### src/rtl/uart_cmd_rx.sv
// uart_cmd_rx
// Receives command bytes from a PC over an asynchronous serial line and
// presents them one at a time to the config parser with a valid/ack
// handshake. Received bytes are buffered in a 4-entry FIFO.
//
// Ports:
//   clk          - system clock, all logic on the rising edge
//   rst_n        - asynchronous active-low reset
//   uart_rxd     - serial input from the PC, idle high
//   pc_cmd_valid - one-cycle strobe, pc_cmd_data holds a new byte
//   pc_cmd_data  - last issued command byte (held until the next strobe)
//   pc_ack       - parser accepted the byte
//   frame_err    - one-cycle pulse on a bad stop bit (or bad parity)
//   overflow     - one-cycle pulse when a good byte is dropped (FIFO full)
//   ack_timeout  - one-cycle pulse when pc_ack never arrived for a byte
//
// Build option: define UART_RX_PARITY_EN for 8E1 framing with even-parity
// checking; without it the frame is 8N1.
module uart_cmd_rx #(
    parameter int CLK_FREQ_HZ = 100000000,
    parameter int BAUD        = 115200,
    parameter int ACK_TIMEOUT = 1024
) (
    input  logic       clk,
    input  logic       rst_n,
    input  logic       uart_rxd,
    output logic       pc_cmd_valid,
    output logic [7:0] pc_cmd_data,
    input  logic       pc_ack,
    output logic       frame_err,
    output logic       overflow,
    output logic       ack_timeout
);
    localparam int DIV_RAW = CLK_FREQ_HZ / (BAUD * 16);
    localparam int DIV     = (DIV_RAW < 1) ? 1 : DIV_RAW;
    localparam int DIV_W   = (DIV > 1) ? $clog2(DIV) : 1;
    localparam logic [DIV_W-1:0] DIV_LAST = DIV_W'(DIV - 1);
    localparam int TO_W    = (ACK_TIMEOUT > 1) ? $clog2(ACK_TIMEOUT) : 1;
    localparam logic [TO_W-1:0] TO_LAST = TO_W'(ACK_TIMEOUT - 1);

    localparam logic [2:0] RX_IDLE   = 3'd0;
    localparam logic [2:0] RX_START  = 3'd1;
    localparam logic [2:0] RX_DATA   = 3'd2;
    localparam logic [2:0] RX_STOP   = 3'd3;
`ifdef UART_RX_PARITY_EN
    localparam logic [2:0] RX_PARITY = 3'd4;
    localparam logic [2:0] RX_AFTER_DATA = RX_PARITY;
`else
    localparam logic [2:0] RX_AFTER_DATA = RX_STOP;
`endif

    localparam logic OUT_IDLE = 1'b0;
    localparam logic OUT_WAIT = 1'b1;

    logic             rxd_meta_q, rxd_sync_q, rxd_prev_q;
    logic             start_edge, tick;
    logic [DIV_W-1:0] div_cnt_q, div_cnt_d;
    logic [2:0]       rx_state_q, rx_state_d;
    logic [3:0]       tick_cnt_q, tick_cnt_d;
    logic [2:0]       bit_cnt_q, bit_cnt_d;
    logic [7:0]       shift_q, shift_d;
    logic             rx_push;
    logic             frame_err_q, frame_err_d;

    logic [7:0]       fifo_mem_q [4];
    logic [1:0]       wr_ptr_q, rd_ptr_q;
    logic [2:0]       count_q;
    logic             fifo_full, fifo_pop, push_ok;
    logic             overflow_q, overflow_d;

    logic             out_state_q, out_state_d;
    logic [TO_W-1:0]  to_cnt_q, to_cnt_d;
    logic             valid_q, valid_d;
    logic [7:0]       data_q, data_d;
    logic             ack_to_q, ack_to_d;

    // Two-flop synchronizer plus one history flop for falling-edge detect.
    // All three reset to the idle (high) line level.
    always_ff @(posedge clk or negedge rst_n) begin
        if (!rst_n) begin
            rxd_meta_q <= 1'b1;
            rxd_sync_q <= 1'b1;
            rxd_prev_q <= 1'b1;
        end else begin
            rxd_meta_q <= uart_rxd;
            rxd_sync_q <= rxd_meta_q;
            rxd_prev_q <= rxd_sync_q;
        end
    end

    // Start edges only matter while idle; data-bit transitions are ignored.
    assign start_edge = (rx_state_q == RX_IDLE) && rxd_prev_q && !rxd_sync_q;
    assign tick       = (div_cnt_q == DIV_LAST);

    // The oversample divider is re-phased on every start edge so the
    // mid-bit sample points line up with the incoming frame.
    always_comb begin
        if (start_edge || tick) begin
            div_cnt_d = '0;
        end else begin
            div_cnt_d = div_cnt_q + DIV_W'(1);
        end
    end

    // Receive FSM: sample at the middle of the start bit (tick 8), then every
    // 16 ticks for each data bit, the optional parity bit and the stop bit.
    always_comb begin
        rx_state_d  = rx_state_q;
        tick_cnt_d  = tick_cnt_q;
        bit_cnt_d   = bit_cnt_q;
        shift_d     = shift_q;
        rx_push     = 1'b0;
        frame_err_d = 1'b0;
        case (rx_state_q)
            RX_IDLE: begin
                if (start_edge) begin
                    rx_state_d = RX_START;
                    tick_cnt_d = 4'd0;
                end
            end
            RX_START: begin
                if (tick) begin
                    if (tick_cnt_q == 4'd7) begin
                        tick_cnt_d = 4'd0;
                        bit_cnt_d  = 3'd0;
                        rx_state_d = rxd_sync_q ? RX_IDLE : RX_DATA;
                    end else begin
                        tick_cnt_d = tick_cnt_q + 4'd1;
                    end
                end
            end
            RX_DATA: begin
                if (tick) begin
                    tick_cnt_d = tick_cnt_q + 4'd1;
                    if (tick_cnt_q == 4'd15) begin
                        shift_d = {rxd_sync_q, shift_q[7:1]};
                        if (bit_cnt_q == 3'd7) begin
                            rx_state_d = RX_AFTER_DATA;
                        end else begin
                            bit_cnt_d = bit_cnt_q + 3'd1;
                        end
                    end
                end
            end
`ifdef UART_RX_PARITY_EN
            RX_PARITY: begin
                if (tick) begin
                    tick_cnt_d = tick_cnt_q + 4'd1;
                    if (tick_cnt_q == 4'd15) begin
                        // Even parity: data bits plus parity bit hold an even
                        // number of ones. A mismatch skips the stop sample.
                        if (^{shift_q, rxd_sync_q}) begin
                            frame_err_d = 1'b1;
                            rx_state_d  = RX_IDLE;
                        end else begin
                            rx_state_d  = RX_STOP;
                        end
                    end
                end
            end
`endif
            RX_STOP: begin
                if (tick) begin
                    tick_cnt_d = tick_cnt_q + 4'd1;
                    if (tick_cnt_q == 4'd15) begin
                        rx_push     = rxd_sync_q;
                        frame_err_d = !rxd_sync_q;
                        rx_state_d  = RX_IDLE;
                    end
                end
            end
            default: rx_state_d = RX_IDLE;
        endcase
    end

    always_ff @(posedge clk or negedge rst_n) begin
        if (!rst_n) begin
            div_cnt_q   <= '0;
            rx_state_q  <= RX_IDLE;
            tick_cnt_q  <= 4'd0;
            bit_cnt_q   <= 3'd0;
            shift_q     <= 8'h00;
            frame_err_q <= 1'b0;
        end else begin
            div_cnt_q   <= div_cnt_d;
            rx_state_q  <= rx_state_d;
            tick_cnt_q  <= tick_cnt_d;
            bit_cnt_q   <= bit_cnt_d;
            shift_q     <= shift_d;
            frame_err_q <= frame_err_d;
        end
    end

    // A pop in the same cycle frees the slot, so a push into a full FIFO
    // still succeeds when the output side is draining.
    assign fifo_full  = (count_q == 3'd4);
    assign push_ok    = rx_push && (!fifo_full || fifo_pop);
    assign overflow_d = rx_push && fifo_full && !fifo_pop;

    always_ff @(posedge clk) begin
        if (push_ok) begin
            fifo_mem_q[wr_ptr_q] <= shift_q;
        end
    end

    always_ff @(posedge clk or negedge rst_n) begin
        if (!rst_n) begin
            wr_ptr_q   <= 2'd0;
            rd_ptr_q   <= 2'd0;
            count_q    <= 3'd0;
            overflow_q <= 1'b0;
        end else begin
            if (push_ok) begin
                wr_ptr_q <= wr_ptr_q + 2'd1;
            end
            if (fifo_pop) begin
                rd_ptr_q <= rd_ptr_q + 2'd1;
            end
            count_q    <= count_q + {2'b00, push_ok} - {2'b00, fifo_pop};
            overflow_q <= overflow_d;
        end
    end

    // Output FSM: issue one byte, then wait for pc_ack (not counted in the
    // strobe cycle itself) or give up after ACK_TIMEOUT cycles.
    always_comb begin
        out_state_d = out_state_q;
        to_cnt_d    = to_cnt_q;
        valid_d     = 1'b0;
        data_d      = data_q;
        ack_to_d    = 1'b0;
        fifo_pop    = 1'b0;
        if (out_state_q == OUT_WAIT) begin
            if (pc_ack && !valid_q) begin
                out_state_d = OUT_IDLE;
            end else if (to_cnt_q == TO_LAST) begin
                ack_to_d    = 1'b1;
                out_state_d = OUT_IDLE;
            end else begin
                to_cnt_d = to_cnt_q + TO_W'(1);
            end
        end else if (count_q != 3'd0) begin
            fifo_pop    = 1'b1;
            data_d      = fifo_mem_q[rd_ptr_q];
            valid_d     = 1'b1;
            to_cnt_d    = '0;
            out_state_d = OUT_WAIT;
        end
    end

    always_ff @(posedge clk or negedge rst_n) begin
        if (!rst_n) begin
            out_state_q <= OUT_IDLE;
            to_cnt_q    <= '0;
            valid_q     <= 1'b0;
            data_q      <= 8'h00;
            ack_to_q    <= 1'b0;
        end else begin
            out_state_q <= out_state_d;
            to_cnt_q    <= to_cnt_d;
            valid_q     <= valid_d;
            data_q      <= data_d;
            ack_to_q    <= ack_to_d;
        end
    end

    assign pc_cmd_valid = valid_q;
    assign pc_cmd_data  = data_q;
    assign frame_err    = frame_err_q;
    assign overflow     = overflow_q;
    assign ack_timeout  = ack_to_q;

endmodule

### config.mk
export PLATFORM = asap7
export DESIGN_NAME = uart_cmd_rx
export DESIGN_NICKNAME = d
export VERILOG_FILES = /design/src/rtl/uart_cmd_rx.sv
export SDC_FILE = /design/constraint.sdc
export NUM_CORES = 1
export LEC_CHECK = 0
export ABC_AREA = 1
export BUFFER_PORTS_ARGS = -buffer_cell BUFx3_ASAP7_75t_R
export CORE_UTILIZATION = 55
export CORNER = TC
export DETAILED_ROUTE_END_ITERATION = 8
export GPL_TIMING_DRIVEN = 0
export PLACE_DENSITY = 0.76
export SYNTH_ARGS = -nofsm -noshare
export SYNTH_HDL_FRONTEND = slang
export SYNTH_SLANG_ARGS = --single-unit
### constraint.sdc
# times in ps, capacitances in fF
create_clock -name clk -period 400 [get_ports clk]
set_input_delay 80 -clock clk [delete_from_list [all_inputs] [get_ports clk]]
set_output_delay 80 -clock clk [all_outputs]
set_load 5 [all_outputs]
* Word level (Yosys, flattened, before mapping)
Memory sizes are Yosys's and may differ from the RTL's. A register that Yosys moved wholly into a read port is not among the register bits. Cells that the tools add are included.
Word-level totals: register bits after elaboration 49, memories 1, bits of input ports 4, bits in latches 0, memory bits (writable) 32, logic and storage cells 115, bits in read-only memories 0
Memory list:
- fifo_mem_q | words 4, bits a word 8, read ports 1, clocked after memory_dff 1, wr ports 1, RTL line 65 | logic [7:0] fifo_mem_q [4];
Operators by class: bitwise logic cells 1, equal/unequal tests 21, order comparisons 0, shift-type cells 0, reduce and logical (&&, ||, !) cells 25, $add $sub $neg 8, div/mod/pow operators 0, $mul 0, muxes and demuxes 42
Operators with widths (count):
- $mux W10 | 4
- $mux W3 | 13
- $ne A2 B2 Y1 const B | 11
- $mux W1 | 16
- $mux W4 | 4
- $pmux W3 S4 | 1
- $pmux W4 S3 | 1
- $add A10 B1 Y10 const B | 1
- $eq A10 B10 Y1 const B | 1
- $reduce_and A8 Y1 | 1
- $add A6 B1 Y6 const B | 1
- $eq A3 B2 Y1 const B | 2
- $eq A3 B3 Y1 const B | 2
- $eq A6 B6 Y1 const B | 1
- $logic_and A1 B1 Y1 | 6
- $mux W6 | 1
- $pmux W3 S2 | 1
- $reduce_and A3 Y1 | 2
- $reduce_and A6 Y1 | 1
- $reduce_bool A3 Y1 | 2
- $logic_not A1 Y1 | 5
- $add A2 B1 Y2 const B | 2
- $add A4 B1 Y4 const B | 1
- $eq A4 B3 Y1 const B | 1
- 14 further kinds | 16

* Logic depth before layout (Yosys ltp)
Gate-level depths: netlist (run 1).
depth after elaboration 7, gate-level depth with buffers 11, gate-level depth less buffers 11

* Least setup slack after synthesis (run 1)
OpenSTA, ideal clock, no wires.
path kind register to register, from register tick_cnt_q[0], to register count_q[2], data arrival time 306.6 ps, setup slack 74.5 ps, cell stages (with the launch flop) 12, path buffers 0, required time 381.1 ps, clock period less this slack 325.5 ps, cells stage by stage DFFASRHQNx1 > NOR2x2 > AND3x1 > INVx2 > NOR2x2 > NAND2x2 > NOR2x2 > INVx4 > OAI21x1 > AND2x2 > FAx1 > XOR2x2
On the way: word-level cells in the longest chain between the ends 7
RTL lines:
- start, declared | RTL line 59 | logic [3:0] tick_cnt_q, tick_cnt_d;
- start signal, assigned | RTL line 187 | tick_cnt_q <= tick_cnt_d;
- $eq A4 B4 Y1 | RTL line 165 | if (tick_cnt_q == 4'd15) begin
- $mux W1 | RTL line 165
- $mux W1 | RTL line 163 | if (tick) begin
- $mux W1 | RTL line 114 | case (rx_state_q)
- $logic_and A1 B1 Y1 | RTL line 197 | assign push_ok = rx_push && (!fifo_full || fifo_pop);
- $add A3 B1 Y3 | RTL line 219 | count_q <= count_q + {2'b00, push_ok} - {2'b00, fifo_pop};
- $sub A3 B1 Y3 | RTL line 219
- end signal, assigned | RTL line 219
- end, declared | RTL line 67 | logic [2:0] count_q;
No other way between the ends. A chain may end at the register's enable or synchronous reset.

* Worst setup path after layout (run 1)
Same ends and word-level chain as after synthesis.

==> results of run 1 <==
==> worst paths after layout <==
path                                   to  slack [ps]  depth (start not counted)
max                            count_q[2]          51                         11
min in group asynchronous  pc_cmd_data[0]          33                          1
max in group asynchronous      rxd_meta_q         271                          1
min                            rxd_meta_q          13                          1
min reg2reg                    rxd_sync_q          47                          1
max reg2reg                    count_q[2]          51                         11
==> cells in the mapped netlist (2+ instances only) <==
cell type	instances
OAI21x1	18
OR3x1	35
NOR3x1	2
AND4x1	2
AO221x1	4
INVx1	63
AO21x1	68
NOR2x1	28
NAND3x2	2
AND2x2	12
AND3x1	18
NOR2x2	4
INVx2	4
BUFx2	9
NAND2x1	64
DFFASRHQNx1	56
DFFHQNx1	32
NAND3x1	12
BUFx6f	3
OA21x2	12
NAND2x2	3
XOR2x2	7
BUFx3	3
AOI21x1	15
==> area by class of cell <==
type,count,area [sq um],share of cell area (%)
plain buffers,15,1.36,1.83
clock buffers,16,1.60,2.16
inverters,68,3.08,4.15
multi-input cells,312,31.5,42.4
flip-flops and latches,88,30.6,41.2
well taps,80,2.33,3.15
tie cells,56,2.45,3.30
repair buffers,15,1.31,1.77
==> sequential cells by signal (all words and copies together), names as in the netlist <==
name and count:
bit_cnt_q 3, rd_ptr_q 2, count_q 3, div_cnt_q 6, rxd_sync_q 1, out_state_q 1
ack_timeout 1, shift_q 8, rxd_meta_q 1, fifo_mem_q 32, to_cnt_q 10, frame_err 1
wr_ptr_q 2, pc_cmd_valid 1, overflow 1, pc_cmd_data 8, rx_state_q 2, rxd_prev_q 1
tick_cnt_q 4
==> power by group <==
group	internal, mW	switching (mW)	total (mW)
Combinational	0.0339	0.0502	0.0841
Clock	0.0676	0.0824	0.150
Sequential	0.218	0.0162	0.234
Total	0.320	0.149	0.468
==> worst reg2reg max path: cells and delay by family (launching register included) <==
family,cells,stage delay [ps]
buffers and inverters,2,34
and+or+nand+nor,6,145
xor gates and xnor gates,1,39
DFF,1,78
adders and majority gates,1,19
AOI/OAI and AO/OA,1,18
==> cells by family after synthesis <==
kind of cell / share of synthesized area [%]
other cells: 0.0658
buf+inv: 6.66
fa+ha+maj: 0.307
compound gates: 17.8
xor+xnor: 1.69
simple gates: 27.5
flops: 45.9
==> routing by layer <==
layer  track usage [%]  vias up  wire [um]
M3                17.0      202        549
M7                   0        -          0
M2                20.4     2403        434
M1                   -     1680          -
M6                   0        0          0
M4                2.25       24         85
M5                2.42        0         19
==> results.py, run 1 <==
metrics = {
    "timing": {
        "clock_skew_ps": 4.61,
        "setup_viol_count_final": 0,
        "fmax_mhz": 2870,
        "rsz0062_at_grt": "no",
        "finalCritPeriodShare_pct": 87.2,
        "drv_slew": 0,
        "max-slew-margin-rel_pct": 41.5,
        "worst_slack_ps": 51.2,
        "timing.hold.ws_ps": 12.7,
        "tightest_slew_ps": 187,
        "fin_tns_setup_ps": 0,
        "period_needed_ps": 349,
        "hold_violations": 0,
    },
    "worst_setup_path": {
        "cp-start-kind": "flop",
        "slowest_stage": "DFFASRHQNx1",
        "critPathCaptureType": "flop",
        "cp_cell_sequence": "NOR2x2 > AND3x1 > INVx2 > NOR2x2 > NAND2x2 > NOR2x2 > INVx4 > OAI21x1 > AND2x2 > FAx1 > XOR2x2",
        "crit_fanout": 8,
        "crit_start": "tick_cnt_q[0]",
        "path_class": "reg2reg",
        "rr_startpoint": "tick_cnt_q[0]",
        "crit_required_ps": 449,
        "critPathMostFrequentCell": "NOR2x2",
        "cp_data_arrival_time_ps": 398,
        "crit_family": "simple AND/OR/NAND/NOR gates",
        "crit_buf_inv": 2,
        "critPathMaxStageDelay_ps": 78,
    },
    "layout": {
        "utilization_pct": 62.6,
        "n_fill_cell": 607,
        "drive_gt1_share_pct": 16.3,
        "nets": 570,
        "syn_to_final_growth_pct": 11.5,
        "design_area_sq_um": 74.2,
        "final_cell_mix": "AO21x1 (68), NAND2x1 (64), INVx1 (63), DFFASRHQNx1 (56), TIEHIx1 (56)",
        "layout_commonest_cell": "AO21x1",
        "fin_cells": 650,
        "antennaDiodeCount": 0,
    },
    "global_route": {
        "grt_pass1_wl_mm": 1.87,
        "track_usage_pct": 8.58,
        "grt_pass1_vias": 4014,
        "grt_max_degree": 57,
        "grt-ovfl-total": 0,
    },
    "synthesis": {
        "synth-main-ff-cell": "DFFASRHQNx1",
        "synth_warnings": 1,
        "ys_types": 32,
        "async_reset_ff_share_pct": 63.6,
        "yosysTopAreaCellShare_pct": 31.9,
        "ys_ff_latch": 88,
        "avgSynthCellArea_sq_um": 0.137,
        "synthCells": 484,
        "syn_area_sq_um": 66.5,
        "seq_area_frac_synth_pct": 45.9,
        "yosys.area.top_type": "DFFASRHQNx1",
        "synth.area.top_cells": "DFFASRHQNx1 (32%), DFFHQNx1 (14%), AO21x1 (8.9%)",
    },
    "place": {
        "dp_slack_ps": 56.6,
        "gp_congestion": 0.548,
        "post_dp_cell_area_sq_um": 72.6,
        "dpl.hpwl_um": 781,
        "dp.cells": 634,
        "portBuffers": 15,
    },
    "clock_network": {
        "htree_levels": 3,
        "cts-buffers-inserted": 9,
        "cts_buffer_depth": 2,
        "cts_resized": 0,
        "cts_tree": "built",
        "holdBufCountCts": 0,
        "clk_latency_ps": 65,
        "clock_sinks": 88,
        "clkTransAtPathRegs_ps": 24,
        "cts_root_buf": "BUFx4",
        "post_cts.repair.setup_buffers": 0,
    },
    "drt": {
        "first_pass_iters": 4,
        "drcViolationCount": 0,
        "drt_iter0_markers": 85,
        "via_per_inst": 6.63,
        "vias": 4309,
        "ant_nets": 0,
        "wire_per_inst_um": 1.67,
        "routed_wl_mm": 1.09,
    },
    "pwr": {
        "total_power_uw": 468,
        "leakagePower_nw": 59.8,
        "cellPowerDensity_nw_per_um2": 6320,
        "vdd_drop_max_uv": 3050,
    },
    "die": {
        "row_count": 40,
        "initial_utilization_pct": 56.2,
        "fp.dieH_um": 13.0,
        "die_area_sq_um": 169,
        "core_sq_um": 118,
        "pin_count": 16,
        "die_x_um": 13.0,
    },
    "flow_run": {
        "cap_violations": 0,
    },
    "min_path": {
        "min_from": "uart_rxd",
        "hold_path_class": "in2reg",
    },
    "status": {
        "status": "complete, no violations",
    },
}
(Power assumes the default switching activity.)
==> run 2, diff against run 1 <==
--- a/config.mk
+++ b/config.mk
@@ -9,6 +9,7 @@
 export BUFFER_PORTS_ARGS = -buffer_cell BUFx3_ASAP7_75t_R
 export CORE_UTILIZATION = 55
 export CORNER = TC
+export CTS_BUF_LIST = BUFx4_ASAP7_75t_R BUFx8_ASAP7_75t_R BUFx16f_ASAP7_75t_R
 export DETAILED_ROUTE_END_ITERATION = 8
 export GPL_TIMING_DRIVEN = 0
 export PLACE_DENSITY = 0.76
==> results.py, run 2 (synthesis results as in run 1) <==
metrics = {
    "clock_network": {
        "clkTransAtPathRegs_ps": 25,
        "cts_root_buf": "BUFx4",
        "cts_buffer_depth": 2,
        "holdBufCountCts": 0,
        "cts-buffers-inserted": 9,
        "cts_tree": "built",
        "clk_latency_ps": 65,
        "htree_levels": 3,
        "post_cts.repair.setup_buffers": 0,
        "cts_resized": 0,
        "clock_sinks": 88,
    },
    "drt": {
        "ant_nets": 0,
        "drcViolationCount": 0,
        "top_layer": "M5",
        "wl_m3_um": 546,
        "m2Wirelength_um": 427,
        "first_pass_iters": 4,
        "via_per_inst": 6.60,
        "vias": 4288,
        "routed_wl_mm": 1.09,
        "wl_m4_um": 92,
        "wire_per_inst_um": 1.67,
        "drt_iter0_markers": 130,
    },
    "worst_setup_path": {
        "critPathCaptureType": "flop",
        "cp_data_arrival_time_ps": 397,
        "reg2reg_depth": 11,
        "cp-start-kind": "flop",
        "crit_fanout": 8,
        "crit_required_ps": 449,
        "path_class": "reg2reg",
    },
    "timing": {
        "rsz0062_at_grt": "no",
        "tightest_slew_ps": 189,
        "max-slew-margin-rel_pct": 40.9,
        "worst_slack_ps": 52.1,
        "setup_viol_count_final": 0,
        "clock_skew_ps": 4.42,
        "drv_slew": 0,
        "finalCritPeriodShare_pct": 87.0,
        "hold_violations": 0,
        "fmax_mhz": 2870,
        "period_needed_ps": 348,
        "fin_tns_setup_ps": 0,
    },
    "min_path": {
        "hold_depth": 1,
        "hold_path_class": "in2reg",
    },
    "place": {
        "gp_congestion": 0.548,
        "post_dp_cell_area_sq_um": 72.6,
        "dpl.hpwl_um": 781,
        "portBuffers": 15,
        "dp_slack_ps": 56.6,
    },
    "pwr": {
        "power_frac_seq_pct": 49.7,
        "intPower_uw": 323,
        "pwr-share-comb_pct": 17.8,
        "switching_power_uw": 148,
        "leakagePower_nw": 59.9,
        "cellPowerDensity_nw_per_um2": 6350,
        "clkPwrFrac_pct": 32.5,
        "switching_share_pct": 31.4,
        "vdd_drop_max_uv": 3200,
    },
    "die": {
        "die_x_um": 13.0,
        "initial_utilization_pct": 56.2,
        "pin_count": 16,
        "fp.dieH_um": 13.0,
        "row_count": 40,
        "die_area_sq_um": 169,
        "core_sq_um": 118,
    },
    "layout": {
        "largest_reg_flops": 32,
        "syn_to_final_growth_pct": 11.6,
        "antennaDiodeCount": 0,
        "reg_top3": "fifo_mem_q (32), to_cnt_q (10)",
        "drive_gt1_share_pct": 16.3,
        "design_area_sq_um": 74.2,
        "regMostFlops": "fifo_mem_q",
        "nets": 570,
        "final_cell_mix": "AO21x1 (68), NAND2x1 (64), INVx1 (63), DFFASRHQNx1 (56), TIEHIx1 (56)",
        "layout_commonest_cell": "AO21x1",
    },
    "global_route": {
        "track_usage_pct": 8.62,
        "grt_pass1_vias": 4010,
        "grt_max_degree": 57,
        "grt_pass1_wl_mm": 1.87,
        "grt-ovfl-total": 0,
    },
    "status": {
        "status": "complete, no violations",
    },
    "flow_run": {
        "cap_violations": 0,
    },
}
-- run 2: per-stage QoR --
| step | util [%] | total power, mW | hold slack (ps) | cells |
|---|---|---|---|---|
| 2_1_floorplan | - | 0.315 | 46.6 | 539 |
| 3_3_place_gp | 61.3 | 0.324 | 47.0 | 634 |
| 3_5_place_dp | 61.3 | 0.326 | 48.0 | 634 |
| 4_1_cts | 62.7 | 0.474 | 11.0 | 650 |
| 5_1_grt | 62.7 | 0.490 | 7.21 | 650 |
| 6_report | 62.7 | 0.472 | 13.5 | 650 |
-- run 2: final timing paths --
check	startpoint	end	slack, ps
hold reg to reg	rxd_meta_q	rxd_sync_q	47
setup reg to reg	tick_cnt_q[0]	count_q[2]	52
hold / removal	uart_rxd	rxd_meta_q	14
setup / recovery	tick_cnt_q[0]	count_q[2]	52
max in group asynchronous	rst_n	rxd_meta_q	269
min in group asynchronous	rst_n	pc_cmd_data[0]	32
-- run 2: layout make-up --
class                           instances  area, sq um
Inverter                               68         3.08
Buffer                                 15         1.36
Clock inverter                          1       0.0583
Fill cell                             608         44.2
Tap cell                               80         2.33
Tie cell                               56         2.45
Clock buffer                           15         1.60
Timing Repair Buffer                   15         1.31
Multi-Input combinational cell        312         31.5
Sequential cell                        88         30.6
-- run 2: power groups by stage --
stage,combinational [mW],clock [mW],sequential (mW)
floorplan,0.0745,0,0.241
global placement,0.0828,0,0.241
detailed placement,0.0841,0,0.242
CTS,0.0844,0.155,0.234
global route,0.0900,0.164,0.235
finish,0.0841,0.153,0.234
-- run 2: worst max-delay path: stages (launching register included) --
cell and delay, ps:
DFFASRHQNx1 78, NOR2x2 23, AND3x1 36, INVx2 16, NOR2x2 19, NAND2x2 15
NOR2x2 24, INVx4 18, OAI21x1 18, AND2x2 26, FAx1 18, XOR2x2 39
-- run 2: per-layer routing --
metal | track usage [%] | up-vias
M1 | - | 1680
M4 | 2.25 | 22
M5 | 2.64 | 0
M3 | 16.9 | 208
M7 | 0 | -
M6 | 0 | 0
M2 | 20.5 | 2378
==> run 3, diff against run 2 <==
--- a/config.mk
+++ b/config.mk
@@ -7,12 +7,14 @@
 export LEC_CHECK = 0
 export ABC_AREA = 1
 export BUFFER_PORTS_ARGS = -buffer_cell BUFx3_ASAP7_75t_R
-export CORE_UTILIZATION = 55
+export CELL_PAD_IN_SITES_DETAIL_PLACEMENT = 0
+export CELL_PAD_IN_SITES_GLOBAL_PLACEMENT = 1
+export CORE_UTILIZATION = 50
 export CORNER = TC
 export CTS_BUF_LIST = BUFx4_ASAP7_75t_R BUFx8_ASAP7_75t_R BUFx16f_ASAP7_75t_R
 export DETAILED_ROUTE_END_ITERATION = 8
 export GPL_TIMING_DRIVEN = 0
-export PLACE_DENSITY = 0.76
+export PLACE_DENSITY = 0.83
 export SYNTH_ARGS = -nofsm -noshare
 export SYNTH_HDL_FRONTEND = slang
 export SYNTH_SLANG_ARGS = --single-unit
==> results.py, run 3 (synthesis results as in run 1) <==
metrics = {
    "status": {
        "status": "complete, no violations",
    },
    "drt": {
        "drt_iter0_markers": 108,
        "wire_per_inst_um": 1.73,
        "routed_wl_mm": 1.13,
        "vias": 4285,
        "first_pass_iters": 3,
        "ant_nets": 0,
        "drcViolationCount": 0,
        "via_per_inst": 6.55,
    },
    "min_path": {
        "min_from": "uart_rxd",
        "hold_path_class": "in2reg",
    },
    "die": {
        "fp.dieH_um": 13.5,
        "row_count": 42,
        "die_x_um": 13.5,
        "die_area_sq_um": 183,
        "pin_count": 16,
        "core_sq_um": 130,
        "initial_utilization_pct": 51.0,
    },
    "global_route": {
        "grt-ovfl-total": 0,
        "grt_pass1_wl_mm": 1.89,
        "m2_usage_pct": 19.5,
        "grt_pass1_vias": 4042,
        "grt_max_degree": 57,
        "busiest_layer": "M2",
        "use_m3_pct": 16.0,
        "m4_usage_pct": 1.70,
        "track_usage_pct": 8.13,
    },
    "timing": {
        "clock_skew_ps": 4.51,
        "rsz0062_at_grt": "no",
        "tightest_slew_ps": 182,
        "fmax_mhz": 2860,
        "max-slew-margin-rel_pct": 43.2,
        "setup_viol_count_final": 0,
        "fin_tns_setup_ps": 0,
        "worst_slack_ps": 50.8,
        "hold_violations": 0,
        "period_needed_ps": 349,
        "drv_slew": 0,
        "finalCritPeriodShare_pct": 87.3,
    },
    "worst_setup_path": {
        "slowest_stage": "DFFASRHQNx1",
        "cp-start-kind": "flop",
        "reg2reg_depth": 11,
        "crit_end": "count_q[2]",
        "crit_start": "tick_cnt_q[0]",
        "critPathCaptureType": "flop",
        "crit_fanout": 8,
        "cp_cell_sequence": "NOR2x2 > AND3x1 > INVx2 > NOR2x2 > NAND2x2 > NOR2x2 > INVx4 > OAI21x1 > AND2x2 > FAx1 > XOR2x2",
        "r2r_end": "count_q[2]",
        "critPathMostFrequentCell": "NOR2x2",
        "path_class": "reg2reg",
        "critPathMaxStageDelay_ps": 78,
        "crit_required_ps": 449,
        "rr_startpoint": "tick_cnt_q[0]",
        "cp_data_arrival_time_ps": 398,
        "r2r_slack_ps": 51,
    },
    "layout": {
        "reg_top3": "fifo_mem_q (32), to_cnt_q (10)",
        "nets": 570,
        "antennaDiodeCount": 0,
        "drive_gt1_share_pct": 16.3,
        "fin_cells": 654,
        "syn_to_final_growth_pct": 12.2,
        "layout_commonest_cell": "AO21x1",
        "regMostFlops": "fifo_mem_q",
        "largest_reg_flops": 32,
        "n_fill_cell": 719,
        "utilization_pct": 57.2,
        "final_cell_mix": "AO21x1 (68), NAND2x1 (64), INVx1 (63), DFFASRHQNx1 (56), TIEHIx1 (56)",
    },
    "pwr": {
        "cellPowerDensity_nw_per_um2": 6610,
        "vdd_drop_max_uv": 3030,
        "power_frac_seq_pct": 47.6,
        "switching_share_pct": 32.8,
        "clkPwrFrac_pct": 35.3,
        "total_power_uw": 493,
        "switching_power_uw": 162,
        "intPower_uw": 331,
        "pwr-share-comb_pct": 17.2,
        "leakagePower_nw": 60.5,
    },
    "place": {
        "dp_slack_ps": 54.1,
        "dp.cells": 638,
        "portBuffers": 15,
        "dpl.hpwl_um": 807,
        "gp_congestion": 0.528,
    },
    "clock_network": {
        "clk_latency_ps": 66,
        "holdBufCountCts": 0,
        "cts_root_buf": "BUFx4",
        "cts-buffers-inserted": 9,
        "htree_levels": 3,
        "cts_tree": "built",
        "clock_sinks": 88,
        "clkTransAtPathRegs_ps": 27,
        "cts_buffer_depth": 2,
        "cts_resized": 0,
        "post_cts.repair.setup_buffers": 0,
    },
    "flow_run": {
        "cap_violations": 0,
    },
}
[run 3: changes by cell type in the layout (fill, tap and decap cells not counted)]
cell and change:
BUFx4 -5, INVx3 +3, BUFx16f +2, INVx6 +1, BUFx8 -1
[run 3: power by group through the flow]
stage | Sequential, mW | Combinational, mW | Clock, mW
finish | 0.235 | 0.0847 | 0.174
global route | 0.236 | 0.0906 | 0.183
CTS | 0.235 | 0.0847 | 0.176
detailed placement | 0.242 | 0.0846 | 0
global placement | 0.242 | 0.0833 | 0
floorplan | 0.241 | 0.0745 | 0
[run 3: worst min path at each step]
| stage | end | slack, ps | cells past startpoint |
|---|---|---|---|
| floorplan | rxd_sync_q | 47 | 1 |
| global placement | rxd_sync_q | 47 | 1 |
| detailed placement | rxd_sync_q | 47 | 1 |
| CTS | rxd_meta_q | 9 | 1 |
| global route | rxd_meta_q | 5 | 1 |
| finish | rxd_meta_q | 10 | 1 |
[run 3: layout make-up]
type                            instances  area (sq um)  share of cell area (%)
Tap cell                               84          2.45                    3.28
Multi-Input combinational cell        312          31.5                    42.2
Buffer                                 15          1.36                    1.82
Inverter                               68          3.08                    4.12
Clock inverter                          5         0.394                   0.527
Timing Repair Buffer                   15          1.31                    1.76
Tie cell                               56          2.45                    3.28
Clock buffer                           11          1.56                    2.09
Sequential cell                        88          30.6                    40.9
[run 3: through the flow]
step | hold slack, ps | instance area [sq um]
floorplan | 46.6 | 68.9
global placement | 47.4 | 72.7
detailed placement | 46.9 | 72.7
CTS | 8.60 | 74.6
global route | 4.69 | 74.6
finish | 9.87 | 74.6
[run 3: critical path, delay by kind of cell (launching register included)]
kind	cells	cell delay, ps
adder cells (fa/ha/maj)	1	18
XOR/XNOR	1	39
buffers and inverters	2	34
AND/OR/NAND/NOR	6	142
AO/OA/AOI/OAI	1	18
flip-flops	1	78
[run 3: metal layers]
metal | wire length (um) | vias to the layer above | share of wire (%)
M7 | 0 | - | 0
M6 | 0 | 0 | 0
M5 | 26 | 0 | 2.3
M4 | 78 | 22 | 6.9
M3 | 555 | 179 | 49
M2 | 474 | 2405 | 42
M1 | - | 1679 | -
